--- src/rtl/slot_timing_ctrl_if.sv ---
// rtl/slot_timing_ctrl_if.sv - control pulses and timebase outputs of slot_timing_ctrl
interface slot_timing_ctrl_if #(
    parameter int FRAME_SLOTS = 64
) ();
    localparam int IDX_W = (FRAME_SLOTS > 1) ? $clog2(FRAME_SLOTS) : 1;

    logic             spi_cfg_done;
    logic             stop_req;
    logic             resync_req;
    logic             slot_start_count;
    logic             tick_64k;
    logic             tick_mid;
    logic             tick_slot;
    logic             frame_tick;
    logic [IDX_W-1:0] slot_idx;
    logic             running;

    modport master (
        output spi_cfg_done, stop_req, resync_req,
        input  slot_start_count, tick_64k, tick_mid, tick_slot, frame_tick, slot_idx, running
    );

    modport slave (
        input  spi_cfg_done, stop_req, resync_req,
        output slot_start_count, tick_64k, tick_mid, tick_slot, frame_tick, slot_idx, running
    );
endinterface

--- src/rtl/slot_timing_ctrl.sv ---
// rtl/slot_timing_ctrl.sv - 64 kHz slot timebase sequencer (IDLE/ARM/RUN) with phase-aligned strobes
module slot_timing_ctrl #(
    parameter int DIV_BASE    = 3125,
    parameter int DIV_MID     = 3,
    parameter int DIV_SLOT    = 96,
    parameter int FRAME_SLOTS = 64,
    parameter int ARM_DLY     = 16
) (
    input logic               clk_200m,
    input logic               cfg_rst,
    slot_timing_ctrl_if.slave ctl
);
    localparam int ARM_W  = (ARM_DLY > 1)     ? $clog2(ARM_DLY)     : 1;
    localparam int BASE_W = (DIV_BASE > 1)    ? $clog2(DIV_BASE)    : 1;
    localparam int MID_W  = (DIV_MID > 1)     ? $clog2(DIV_MID)     : 1;
    localparam int SLOT_W = (DIV_SLOT > 1)    ? $clog2(DIV_SLOT)    : 1;
    localparam int IDX_W  = (FRAME_SLOTS > 1) ? $clog2(FRAME_SLOTS) : 1;

    typedef enum logic [1:0] {
        ST_IDLE = 2'd0,
        ST_ARM  = 2'd1,
        ST_RUN  = 2'd2
    } state_t;

    state_t state;
    state_t state_nxt;

    logic [ARM_W-1:0]  arm_cnt;
    logic [BASE_W-1:0] base_cnt;
    logic [MID_W-1:0]  mid_cnt;
    logic [SLOT_W-1:0] slot_cnt;
    logic [IDX_W-1:0]  slot_idx;

    logic arm_last;
    logic run_hold;
    logic base_wrap;
    logic mid_wrap;
    logic slot_wrap;
    logic frame_wrap;

    logic run_q;
    logic tick_64k_q;
    logic tick_mid_q;
    logic tick_slot_q;
    logic frame_tick_q;

    // stop and resync both break the phase chain, so they also gate every wrap and strobe
    assign arm_last   = (state == ST_ARM) && (arm_cnt == ARM_W'(ARM_DLY - 1));
    assign run_hold   = (state == ST_RUN) && !ctl.stop_req && !ctl.resync_req;
    assign base_wrap  = run_hold && (base_cnt == BASE_W'(DIV_BASE - 1));
    assign mid_wrap   = base_wrap && (mid_cnt == MID_W'(DIV_MID - 1));
    assign slot_wrap  = base_wrap && (slot_cnt == SLOT_W'(DIV_SLOT - 1));
    assign frame_wrap = slot_wrap && (slot_idx == IDX_W'(FRAME_SLOTS - 1));

    always_ff @(posedge clk_200m or posedge cfg_rst) begin
        if (cfg_rst) begin
            state <= ST_IDLE;
        end else begin
            state <= state_nxt;
        end
    end

    always_comb begin
        state_nxt = state;
        case (state)
            ST_IDLE: begin
                if (ctl.spi_cfg_done && !ctl.stop_req) begin
                    state_nxt = ST_ARM;
                end
            end
            ST_ARM: begin
                if (ctl.stop_req) begin
                    state_nxt = ST_IDLE;
                end else if (arm_last) begin
                    state_nxt = ST_RUN;
                end
            end
            ST_RUN: begin
                if (ctl.stop_req) begin
                    state_nxt = ST_IDLE;
                end
            end
            default: state_nxt = ST_IDLE;
        endcase
    end

    always_ff @(posedge clk_200m or posedge cfg_rst) begin
        if (cfg_rst) begin
            arm_cnt      <= '0;
            base_cnt     <= '0;
            mid_cnt      <= '0;
            slot_cnt     <= '0;
            slot_idx     <= '0;
            run_q        <= 1'b0;
            tick_64k_q   <= 1'b0;
            tick_mid_q   <= 1'b0;
            tick_slot_q  <= 1'b0;
            frame_tick_q <= 1'b0;
        end else begin
            arm_cnt <= ((state == ST_ARM) && (state_nxt == ST_ARM)) ? arm_cnt + 1'b1 : '0;

            if (!run_hold) begin
                base_cnt <= '0;
                mid_cnt  <= '0;
                slot_cnt <= '0;
                slot_idx <= '0;
            end else begin
                base_cnt <= base_wrap ? '0 : base_cnt + 1'b1;
                if (base_wrap) begin
                    mid_cnt  <= mid_wrap  ? '0 : mid_cnt + 1'b1;
                    slot_cnt <= slot_wrap ? '0 : slot_cnt + 1'b1;
                end
                if (slot_wrap) begin
                    slot_idx <= frame_wrap ? '0 : slot_idx + 1'b1;
                end
            end

            run_q        <= (state_nxt == ST_RUN);
            tick_64k_q   <= base_wrap;
            tick_mid_q   <= mid_wrap;
            tick_slot_q  <= slot_wrap;
            frame_tick_q <= frame_wrap;
        end
    end

    assign ctl.slot_start_count = run_q;
    assign ctl.running          = run_q;
    assign ctl.tick_64k         = tick_64k_q;
    assign ctl.tick_mid         = tick_mid_q;
    assign ctl.tick_slot        = tick_slot_q;
    assign ctl.frame_tick       = frame_tick_q;
    assign ctl.slot_idx         = slot_idx;
endmodule

--- src/flat_wrapper.sv ---
// flat-port wrapper written by rule: the top's interface ports become plain ports
module slot_timing_ctrl_flat 
#(
    parameter int DIV_BASE    = 3125,
    parameter int DIV_MID     = 3,
    parameter int DIV_SLOT    = 96,
    parameter int FRAME_SLOTS = 64,
    parameter int ARM_DLY     = 16
)
  (clk_200m, cfg_rst, ctl_spi_cfg_done, ctl_stop_req, ctl_resync_req, ctl_slot_start_count, ctl_tick_64k, ctl_tick_mid, ctl_tick_slot, ctl_frame_tick, ctl_slot_idx, ctl_running);
  slot_timing_ctrl_if #(.FRAME_SLOTS(FRAME_SLOTS)) ctl_i ();
  input logic clk_200m;
  input logic cfg_rst;
  input wire logic [$bits(ctl_i.spi_cfg_done)-1:0] ctl_spi_cfg_done;
  input wire logic [$bits(ctl_i.stop_req)-1:0] ctl_stop_req;
  input wire logic [$bits(ctl_i.resync_req)-1:0] ctl_resync_req;
  output wire logic [$bits(ctl_i.slot_start_count)-1:0] ctl_slot_start_count;
  output wire logic [$bits(ctl_i.tick_64k)-1:0] ctl_tick_64k;
  output wire logic [$bits(ctl_i.tick_mid)-1:0] ctl_tick_mid;
  output wire logic [$bits(ctl_i.tick_slot)-1:0] ctl_tick_slot;
  output wire logic [$bits(ctl_i.frame_tick)-1:0] ctl_frame_tick;
  output wire logic [$bits(ctl_i.slot_idx)-1:0] ctl_slot_idx;
  output wire logic [$bits(ctl_i.running)-1:0] ctl_running;
  assign ctl_i.spi_cfg_done = ctl_spi_cfg_done;
  assign ctl_i.stop_req = ctl_stop_req;
  assign ctl_i.resync_req = ctl_resync_req;
  assign ctl_slot_start_count = ctl_i.slot_start_count;
  assign ctl_tick_64k = ctl_i.tick_64k;
  assign ctl_tick_mid = ctl_i.tick_mid;
  assign ctl_tick_slot = ctl_i.tick_slot;
  assign ctl_frame_tick = ctl_i.frame_tick;
  assign ctl_slot_idx = ctl_i.slot_idx;
  assign ctl_running = ctl_i.running;
  slot_timing_ctrl #(.DIV_BASE(DIV_BASE), .DIV_MID(DIV_MID), .DIV_SLOT(DIV_SLOT), .FRAME_SLOTS(FRAME_SLOTS), .ARM_DLY(ARM_DLY)) u_core (.clk_200m(clk_200m), .cfg_rst(cfg_rst), .ctl(ctl_i));
endmodule
--- config.mk ---
export PLATFORM = asap7
export DESIGN_NAME = slot_timing_ctrl_flat
export DESIGN_NICKNAME = d
export VERILOG_FILES = /design/src/rtl/slot_timing_ctrl_if.sv /design/src/rtl/slot_timing_ctrl.sv /design/src/flat_wrapper.sv
export SDC_FILE = /design/constraint.sdc
export NUM_CORES = 1
export LEC_CHECK = 0
export ABC_AREA = 1
export BUFFER_PORTS_ARGS = -buffer_cell BUFx2_ASAP7_75t_R
export CORE_ASPECT_RATIO = 1.4
export CORE_MARGIN = 0.75
export CORE_UTILIZATION = 50
export CORNER = WC
export DETAILED_ROUTE_END_ITERATION = 7
export PLACE_DENSITY_LB_ADDON = 0.15
export SYNTH_ARGS = -nofsm -noshare
export SYNTH_HDL_FRONTEND = slang
export SYNTH_SLANG_ARGS = --single-unit
--- constraint.sdc ---
# times in ps, capacitances in fF
create_clock -name clk_200m -period 658 [get_ports clk_200m]
set_input_delay 98.7 -clock clk_200m [delete_from_list [all_inputs] [get_ports clk_200m]]
set_output_delay 98.7 -clock clk_200m [all_outputs]
set_load 2 [all_outputs]
Word level (Yosys, flattened, before mapping)
Index checks and enable logic that the tools add are counted.
{ "word_totals": {"regBits": 38, "inputBits": 5, "output_inout_bits": 12, "wordCells": 56} }
{ "classes": {"addsub": 5, "n_eq_ne": 11, "muxes": 17, "reduce_logical": 12} }
{ "ops": {"columns": ["cell", "count"], "rows": [
  ["12-bit 2-to-1 mux", 2],
  ["7-bit 2-to-1 mux", 3],
  ["6-bit 2-to-1 mux", 3],
  ["2-bit 2-to-1 mux", 7],
  ["12-bit by 1-bit adder with 12-bit output (second input constant)", 1],
  ["12-bit == test (second input constant)", 1],
  ["1-bit logical AND", 9],
  ["7-bit by 1-bit adder with 7-bit output (second input constant)", 1],
  ["7-bit == test (second input constant)", 1],
  ["6-bit by 1-bit adder with 6-bit output (second input constant)", 1],
  ["2-bit == test (second input constant)", 3],
  ["6-bit == test (second input constant)", 1],
  ["2-bit one-hot mux with 3 select lines", 1],
  ["4-bit by 1-bit adder with 4-bit output (second input constant)", 1],
  ["2-bit by 1-bit == test with 1-bit output (second input constant)", 2],
  ["4-bit == test (second input constant)", 1],
  ["4-bit 2-to-1 mux", 1],
  ["2-bit inequality test (second input constant)", 2],
  ["2-bit by 1-bit adder with 2-bit output (second input constant)", 1],
  ["1-bit logical NOT", 2],
  ["2-bit logical NOT", 1]
]} }

Logic depth before layout (Yosys ltp)
Gate-level depths: netlist (run 1).
{ "depth": {"ltp_word": 9, "mapped_depth": 8} }

Worst setup path before layout (run 1)
OpenSTA, ideal clock, no wires.
{ "synth_path": {"kind": "reg-to-reg", "from": "reg u_core.base_cnt[7]", "to": "reg u_core.slot_cnt[1]", "setup_ps": 35.3, "arrival_time_ps": 346.6, "path_slack_ps": 276.0, "stages_incl_launch_ff": 7, "path_buffers": 0, "path_cell_list": "DFFASRHQNx1 NAND2x2 NOR2x2 INVx2 NOR2x1 AOI21x1 AO22x2"} }
{ "synth_via": {"elab_chain_len": 6, "elab_cells_between_ends": 7, "classes_between": "eq/ne (2); mux (3); reduce/logical (2)"} }
{ "synth_lines": {"columns": ["item", "line_no", "rtl"], "rows": [
  ["start, declared", "slot_timing_ctrl.sv:29", "logic [BASE_W-1:0] base_cnt;"],
  ["start signal, assigned", "slot_timing_ctrl.sv:108", "base_cnt <= base_wrap ? '0 : base_cnt + 1'b1;"],
  ["12-bit == test (*)", "slot_timing_ctrl.sv:50", "assign base_wrap = run_hold && (base_cnt == BASE_W'(DIV_BASE - 1));"],
  ["1-bit logical AND (*)", "slot_timing_ctrl.sv:50", null],
  ["1-bit logical AND", "slot_timing_ctrl.sv:52", "assign slot_wrap = base_wrap && (slot_cnt == SLOT_W'(DIV_SLOT - 1));"],
  ["7-bit 2-to-1 mux", "slot_timing_ctrl.sv:111", "slot_cnt <= slot_wrap ? '0 : slot_cnt + 1'b1;"],
  ["7-bit 2-to-1 mux", "slot_timing_ctrl.sv:109", "if (base_wrap) begin"],
  ["7-bit 2-to-1 mux", "slot_timing_ctrl.sv:102", "if (!run_hold) begin"],
  ["end signal, assigned", "slot_timing_ctrl.sv:111", null],
  ["end, declared", "slot_timing_ctrl.sv:31", "logic [SLOT_W-1:0] slot_cnt;"]
]} }
Every way passes the cells marked *; elsewhere a longest branch is shown, timed or not. The select of a mux whose other input is x is not followed.
A chain may end at the register's enable or synchronous reset.

Worst setup path in the final report (run 1)
{ "layout_path": {"from": "reg u_core.state[0]", "to": "reg u_core.slot_cnt[6]"} }
{ "layout_via": {"elab_chain_len": 8, "elab_cells_between_ends": 9, "classes_between": "eq/ne (2); mux (3); reduce/logical (4)"} }
{ "layout_lines": {"columns": ["item", "line_no", "rtl"], "rows": [
  ["start, declared", "slot_timing_ctrl.sv:25", "state_t state;"],
  ["start signal, assigned", "slot_timing_ctrl.sv:59", "state <= state_nxt;"],
  ["2-bit == test (*)", "slot_timing_ctrl.sv:49", "assign run_hold = (state == ST_RUN) && !ctl.stop_req && !ctl.resync_req;"],
  ["1-bit logical AND (*) (2 in series)", "slot_timing_ctrl.sv:49", null],
  ["1-bit logical AND", "slot_timing_ctrl.sv:50", null],
  ["1-bit logical AND", "slot_timing_ctrl.sv:52", null],
  ["7-bit 2-to-1 mux", "slot_timing_ctrl.sv:111", null],
  ["7-bit 2-to-1 mux", "slot_timing_ctrl.sv:109", null],
  ["7-bit 2-to-1 mux", "slot_timing_ctrl.sv:102", null]
]} }
Marks and branches as above.

==> run_results.csv, run 1 <==
group,metric,value,unit
run_status,status,"completed",
setup_path,path_class,"reg -> reg",
logic_synthesis,yosys.area_share.simple,0.376,
logic_synthesis,ys_seq_area_frac,0.427,
sta,max_clock_freq,2230,MHz
drt,antenna_left,0,
sta,worst_pin_slew,246,ps
drt,viasPerCell,5.37,
drt,drc,0,
drt,highest-signal-layer,"M5",
drt,firstDrtPassIters,2,
worst_hold_path,hold_depth,2,
setup_path,critPathArrivalTime,491,ps
logic_synthesis,synth_comb_area_leader,"simple AND/OR/NAND/NOR gates",
cts,cts_tree,"built",
drt,wl_per_cell,1.32,um
drt,wl_m2,189,um
setup_path,path_buf_inv,1,
setup_path,endpoint_kind,"flip-flop",
sta,rsz0062_at_grt,"no",
logic_synthesis,ys_types,28,
global_routing,grt_max_degree,38,
logic_synthesis,syn_area,32.8,um^2
die,rows,35,
layout,fin_nets,303,
cts,path_clk_slew,49,ps
drt,routed-wl-m4,21,um
worst_hold_path,hp-class,"in -> reg",
logic_synthesis,synth-async-reset-ratio,1.00,
sta,final_max_slew_viol_count,0,
die,initial_core_util,0.510,
cts,clock_latency,78,ps
cts,htree_levels,2,
cts,cts_setup_buffers,0,
layout,fillers,385,
cts,clock_sinks,37,
setup_path,rr_worst_depth,7,
power,power.internal,0.0407,mW
sta,setup_viol,0,
sta,tns,0,ps
die,die_w,8.35,um
power,comb_power_share,0.070,
setup_path,critPathMaxFanout,8,
die,core-area,64.3,um^2
logic_synthesis,synth-seq-cells,37,
sta,min_period_over_period,0.682,
setup_path,worstPathRequired,701,ps
place,dp_hpwl,362,um
cts,cts_made_buffers,5,
power,pwr-share-clk,0.451,
setup_path,slowest_stage,"DFFASRHQNx1",
place,io_buffers,16,
layout,diodes,0,
logic_synthesis,synth_xor_area_frac,0.0342,
drt,drt_wl_total,486,um
global_routing,grtUsageTotal,0.0727,
sta,max_slew_margin,0.231,
power,p_leak,362,nW
setup_path,rr_endpoint,"u_core.slot_cnt[6]",
setup_path,cp_common_cell,"NOR2x1",
setup_path,start_kind,"flip-flop",
cts,cts_root_buffer,"BUFx2",
die,die_area,92.5,um^2
power,ir_worst_vdd,0.654,mV
place,gp_congestion,0.530,
setup_path,r2r_slack,209,ps
power,power_per_cell_area,1600,nW/um^2
setup_path,critical-path-top-delay-family,"simple AND/OR/NAND/NOR gates",
die,fp.dieH,11.1,um
setup_path,path_cells,"INVx1 > NOR2x1 > NAND2x1 > NOR2x1 > NAND2x2 > OAI21x1 > AOI21x1",
drt,route.m3.wl,265,um
cts,cts-hold-fix-buffers,0,
power,p_switching,0.0194,mW
cts,clockBufferDepth,2,
logic_synthesis,synth_warnings,1,
worst_hold_path,hp-start,"ctl_spi_cfg_done",
die,io_pins,17,
logic_synthesis,synth.avg_cell_area,0.136,um^2
power,pwr-share-seq,0.479,
power,total_power,0.0605,mW
logic_synthesis,yosys.area_share.adder,0,
sta,skew,8.15,ps
sta,hold_viol_final,0,
logic_synthesis,synth_flop_cell,"DFFASRHQNx1",
global_routing,grt_pass1_vias,1977,
sta,period_minus_slack,449,ps
global_routing,grt_remaining_overflow,0,
layout,postLayoutCoreUtil,0.590,
logic_synthesis,synth_cells,242,
drt,vias,1976,
global_routing,grt_pass1_wl,855,um
worst_hold_path,hold_end,"u_core.state[0]",
layout,syn_to_final_growth,15.6,%
drt,drt_iter0_markers,36,
setup_path,rr_startpoint,"u_core.state[0]",
layout,final_layout_size_suffix_gt1_frac,0.218,
power,swShare,0.321,
cts,cts_resized,0,
run,maxCapViolCount,0,
logic_synthesis,synth_compound_area_frac,0.0977,
setup_path,max_stage_delay,120,ps
[cell usage after synthesis (3+ instances only)]
| library cell | n | area [um^2] |
|---|---|---|
| NOR2x1 | 32 | 2.80 |
| OR3x1 | 3 | 0.262 |
| OA21x2 | 6 | 0.612 |
| BUFx2 | 3 | 0.219 |
| NAND2x1 | 47 | 4.11 |
| AO21x1 | 8 | 0.700 |
| OR2x2 | 3 | 0.262 |
| INVx1 | 33 | 1.44 |
| AND3x1 | 14 | 1.22 |
| AOI21x1 | 8 | 0.933 |
| DFFASRHQNx1 | 37 | 14.0 |
| NOR2x2 | 6 | 0.875 |
| INVx2 | 3 | 0.175 |
| AND2x2 | 6 | 0.525 |
| NAND3x1 | 5 | 0.802 |
| OAI21x1 | 6 | 0.700 |
| NAND2x2 | 5 | 0.729 |
| XOR2x2 | 6 | 0.962 |
[flip-flops by register name (all words and copies together) (netlist names)]
register / cells
u_core.arm_cnt: 4
u_core.ctl.frame_tick: 1
u_core.ctl.tick_slot: 1
u_core.ctl.slot_idx: 6
u_core.state: 1
u_core.ctl.tick_mid: 1
u_core.ctl.tick_64k: 1
u_core.slot_cnt: 7
u_core.mid_cnt: 2
u_core.ctl.running: 1
u_core.base_cnt: 12
[stage by stage]
| step | instance area, um^2 | std cells | hold slack, ps | worst slack (ps) |
|---|---|---|---|---|
| finish | 37.9 | 368 | 44.5 | 209 |
| global route | 37.9 | 368 | 38.0 | 197 |
| CTS | 37.9 | 368 | 42.6 | 212 |
| detailed placement | 37.3 | 361 | 101 | 217 |
| global placement | 37.3 | 361 | 99.8 | 222 |
| floorplan | 34.4 | 278 | 95.0 | 276 |
[cell usage in the layout, fill, tap and decap left out, drive strengths merged]
master     count
NAND2         52
NOR2          38
DFFASRHQN     37
TIEHI         37
INV           37
BUF           24
AND3          15
AOI21          8
AO21           8
OAI21          6
AND2           6
OA21           6
XOR2           6
NAND3          5
OR3            3
OR2            3
AND4           2
NOR3           2
XNOR2          1
AO22           1
AO32           1
[layout make-up]
type / count / area (um^2) / area share
Multi-Input combinational cell: 163 / 16.7 / 0.440
Tap cell: 70 / 2.04 / 0.0538
Inverter: 37 / 1.72 / 0.0453
Clock buffer: 7 / 0.612 / 0.0161
Tie cell: 37 / 1.62 / 0.0427
Timing Repair Buffer: 17 / 1.24 / 0.0327
Sequential cell: 37 / 14.0 / 0.370
[power groups by stage]
stage / clock network, mW / logic, mW / registers (mW)
floorplan: 0 / 0.00342 / 0.0300
global route: 0.0295 / 0.00453 / 0.0290
finish: 0.0273 / 0.00421 / 0.0290
global placement: 0 / 0.00416 / 0.0300
CTS: 0.0279 / 0.00418 / 0.0290
detailed placement: 0 / 0.00416 / 0.0300
[kinds of logic (layout without fill, tap and decap cells)]
kind of cell | Yosys count | after routing
flops | 37 | 37
xor+xnor | 7 | 7
compound gates | 30 | 30
other cells | 1 | 37
simple gates | 126 | 126
buf+inv | 41 | 61
[how the worst max path moves through the flow]
stage                       startpoint                     end  slack (ps)  cells past startpoint
floorplan           u_core.base_cnt[7]      u_core.slot_cnt[1]         276                      6
global placement          ctl_stop_req  u_core.ctl.slot_idx[1]         222                      9
detailed placement        ctl_stop_req  u_core.ctl.slot_idx[2]         217                      9
CTS                    u_core.state[0]      u_core.slot_cnt[6]         212                      7
global route           u_core.state[0]      u_core.slot_cnt[6]         197                      7
finish                 u_core.state[0]      u_core.slot_cnt[6]         209                      7
[per-layer routing]
layer | vias to the layer above | GRT usage
M1 | 818 | -
M2 | 1100 | 0.156
M3 | 44 | 0.155
M4 | 14 | 0.0206
M5 | 0 | 0.0221
M6 | 0 | 0
M7 | - | 0
No activity file was read; power rests on OpenSTA's default activity.
==> run 2: changes to the inputs <==
clock period = 440 ps   (was 658 ps; I/O delays follow)
==> run 2 against run 1 <==
  * Sequential share of layout area is 0.71 points lower
  * Clock skew about the same
  * First-iteration DRC count fell by 58%
  * Critical path depth decreased by 1
  * Worst setup slack worse by 190 ps
  * Via count increased by 3.0%
  * Combinational power is 45% higher
  * Critical endpoint is now u_core.slot_cnt[1]
  * Non-clock buffer count up 9
==> run_results.csv, run 2 (same netlist as run 1, synthesis figures left out) <==
group,metric,value,unit
run_status,status,"completed",
cts,clock_latency,77,ps
worst_hold_path,hp-class,"in -> reg",
power,total_power,0.0897,mW
die,fp.dieH,11.1,um
layout,syn_to_final_growth,17.9,%
cts,path_clk_slew,47,ps
die,initial_core_util,0.510,
sta,worst_pin_slew,242,ps
sta,max_clock_freq,2360,MHz
place,gp_congestion,0.529,
place,io_buffers,16,
global_routing,grtUsageTotal,0.0730,
cts,cts_root_buffer,"BUFx2",
setup_path,endpoint_kind,"flip-flop",
drt,drt_wl_total,495,um
global_routing,grt_pass1_vias,2015,
setup_path,path_buf_inv,2,
place,placed_cells,369,
setup_path,worstPathRequired,490,ps
drt,vias,2035,
setup_path,slowest_stage,"DFFASRHQNx1",
power,p_leak,383,nW
layout,fin_nets,312,
sta,rsz0062_at_grt,"no",
layout,stdcell_count,377,
drt,wl_per_cell,1.31,um
power,ir_worst_vdd,1.14,mV
die,die_w,8.35,um
sta,period_minus_slack,424,ps
layout,diodes,0,
global_routing,grt_remaining_overflow,0,
layout,layout_commonest_cell,"NAND2x1",
layout,largest_reg_flops,12,
setup_path,start_kind,"flip-flop",
sta,hold_viol_final,0,
die,rows,35,
cts,cts_resized,0,
cts,cts_made_buffers,5,
cts,clockBufferDepth,2,
die,die_area,92.5,um^2
die,core-area,64.3,um^2
drt,firstDrtPassIters,3,
setup_path,critPathMaxFanout,10,
layout,final_layout_size_suffix_gt1_frac,0.241,
cts,clock_sinks,37,
setup_path,max_stage_delay,113,ps
drt,antenna_left,0,
layout,largest_registers,"u_core.base_cnt x12, u_core.slot_cnt x7, u_core.ctl.slot_idx x6",
sta,max_slew_margin,0.243,
sta,skew,8.18,ps
layout,final_cell_mix,"NAND2x1 (47), DFFASRHQNx1 (37), TIEHIx1 (37)",
sta,min_period_over_period,0.964,
cts,htree_levels,2,
power,power_per_cell_area,2320,nW/um^2
setup_path,critical-path-top-delay-family,"compound AO/OA/AOI/OAI gates",
drt,drc,0,
layout,fillers,377,
die,io_pins,17,
layout,postLayoutCoreUtil,0.602,
setup_path,path_class,"reg -> reg",
drt,drt_iter0_markers,15,
place,dp_hpwl,383,um
cts,cts_tree,"built",
drt,viasPerCell,5.40,
layout,top_register,"u_core.base_cnt",
setup_path,critPathArrivalTime,474,ps
sta,setup_viol,0,
global_routing,grt_max_degree,38,
sta,tns,0,ps
global_routing,grt_pass1_wl,845,um
sta,final_max_slew_viol_count,0,
run,maxCapViolCount,0,
setup_path,path_cells,"INVx1 > NOR2x1 > NAND2x1 > BUFx3 > AOI21x1 > AO22x2",
-- run 2: changes by cell type in the layout (fill, tap and decap cells not counted) --
cell and change:
BUFx2 +7, BUFx3 +1, BUFx6f +1
-- run 2: area by class of cell --
cell class              instances  area [um^2]  share of cell area
tie cells                      37         1.62              0.0418
inverters                      37         1.72              0.0445
multi-input cells             163         16.7               0.431
repair buffers                 26         1.98              0.0513
well taps                      70         2.04              0.0528
clock buffers                   7        0.612              0.0158
flip-flops and latches         37         14.0               0.363
-- run 2: what timing repair did --
action,in CTS,in global routing
hold buffers,0,0
setup buffers,0,1
endpoints found under the setup margin,0,1
-- run 2: path summary, 6_finish.rpt --
path,startpoint,end,slack [ps],depth (start not counted)
max,u_core.state[0],u_core.slot_cnt[1],16,6
min,ctl_spi_cfg_done,u_core.state[0],14,2
max reg2reg,u_core.state[0],u_core.slot_cnt[1],16,6
min reg2reg,u_core.arm_cnt[1],u_core.arm_cnt[1],100,2
max in group asynchronous,cfg_rst,u_core.slot_cnt[4],339,2
min in group asynchronous,cfg_rst,u_core.base_cnt[4],43,2
-- run 2: worst register-to-register path: cells and delay by family (launching register included) --
kind,cells,stage delay (ps)
AOI/OAI and AO/OA,2,158
DFF,1,113
and+or+nand+nor,2,48
buffers and inverters,2,80
-- run 2: per-stage QoR --
stage / hold WS [ps] / worst slack, ps / area, um^2
floorplan: 76.6 / 58.0 / 34.4
global route: 4.50 / 0.378 / 38.7
finish: 13.8 / 15.8 / 38.7
detailed placement: 101 / 23.8 / 37.9
CTS: 9.91 / 16.6 / 38.5
global placement: 99.1 / 28.9 / 37.9
-- run 2: routing by layer --
metal / global-route usage / wire, um / up-vias
M1: - / - / 836
M2: 0.147 / 184 / 1138
M3: 0.163 / 275 / 49
M4: 0.0220 / 24 / 12
M5: 0.0212 / 10 / 0
M6: 0 / 0 / 0
M7: 0 / 0 / -
-- run 2: report_power, final --
| part | leakage [nW] | switching (mW) | internal (mW) | total [mW] |
|---|---|---|---|---|
| Combinational | 307 | 0.00446 | 0.00134 | 0.00610 |
| Sequential | 66.8 | 0.000483 | 0.0428 | 0.0433 |
| Clock | 8.96 | 0.0234 | 0.0168 | 0.0402 |
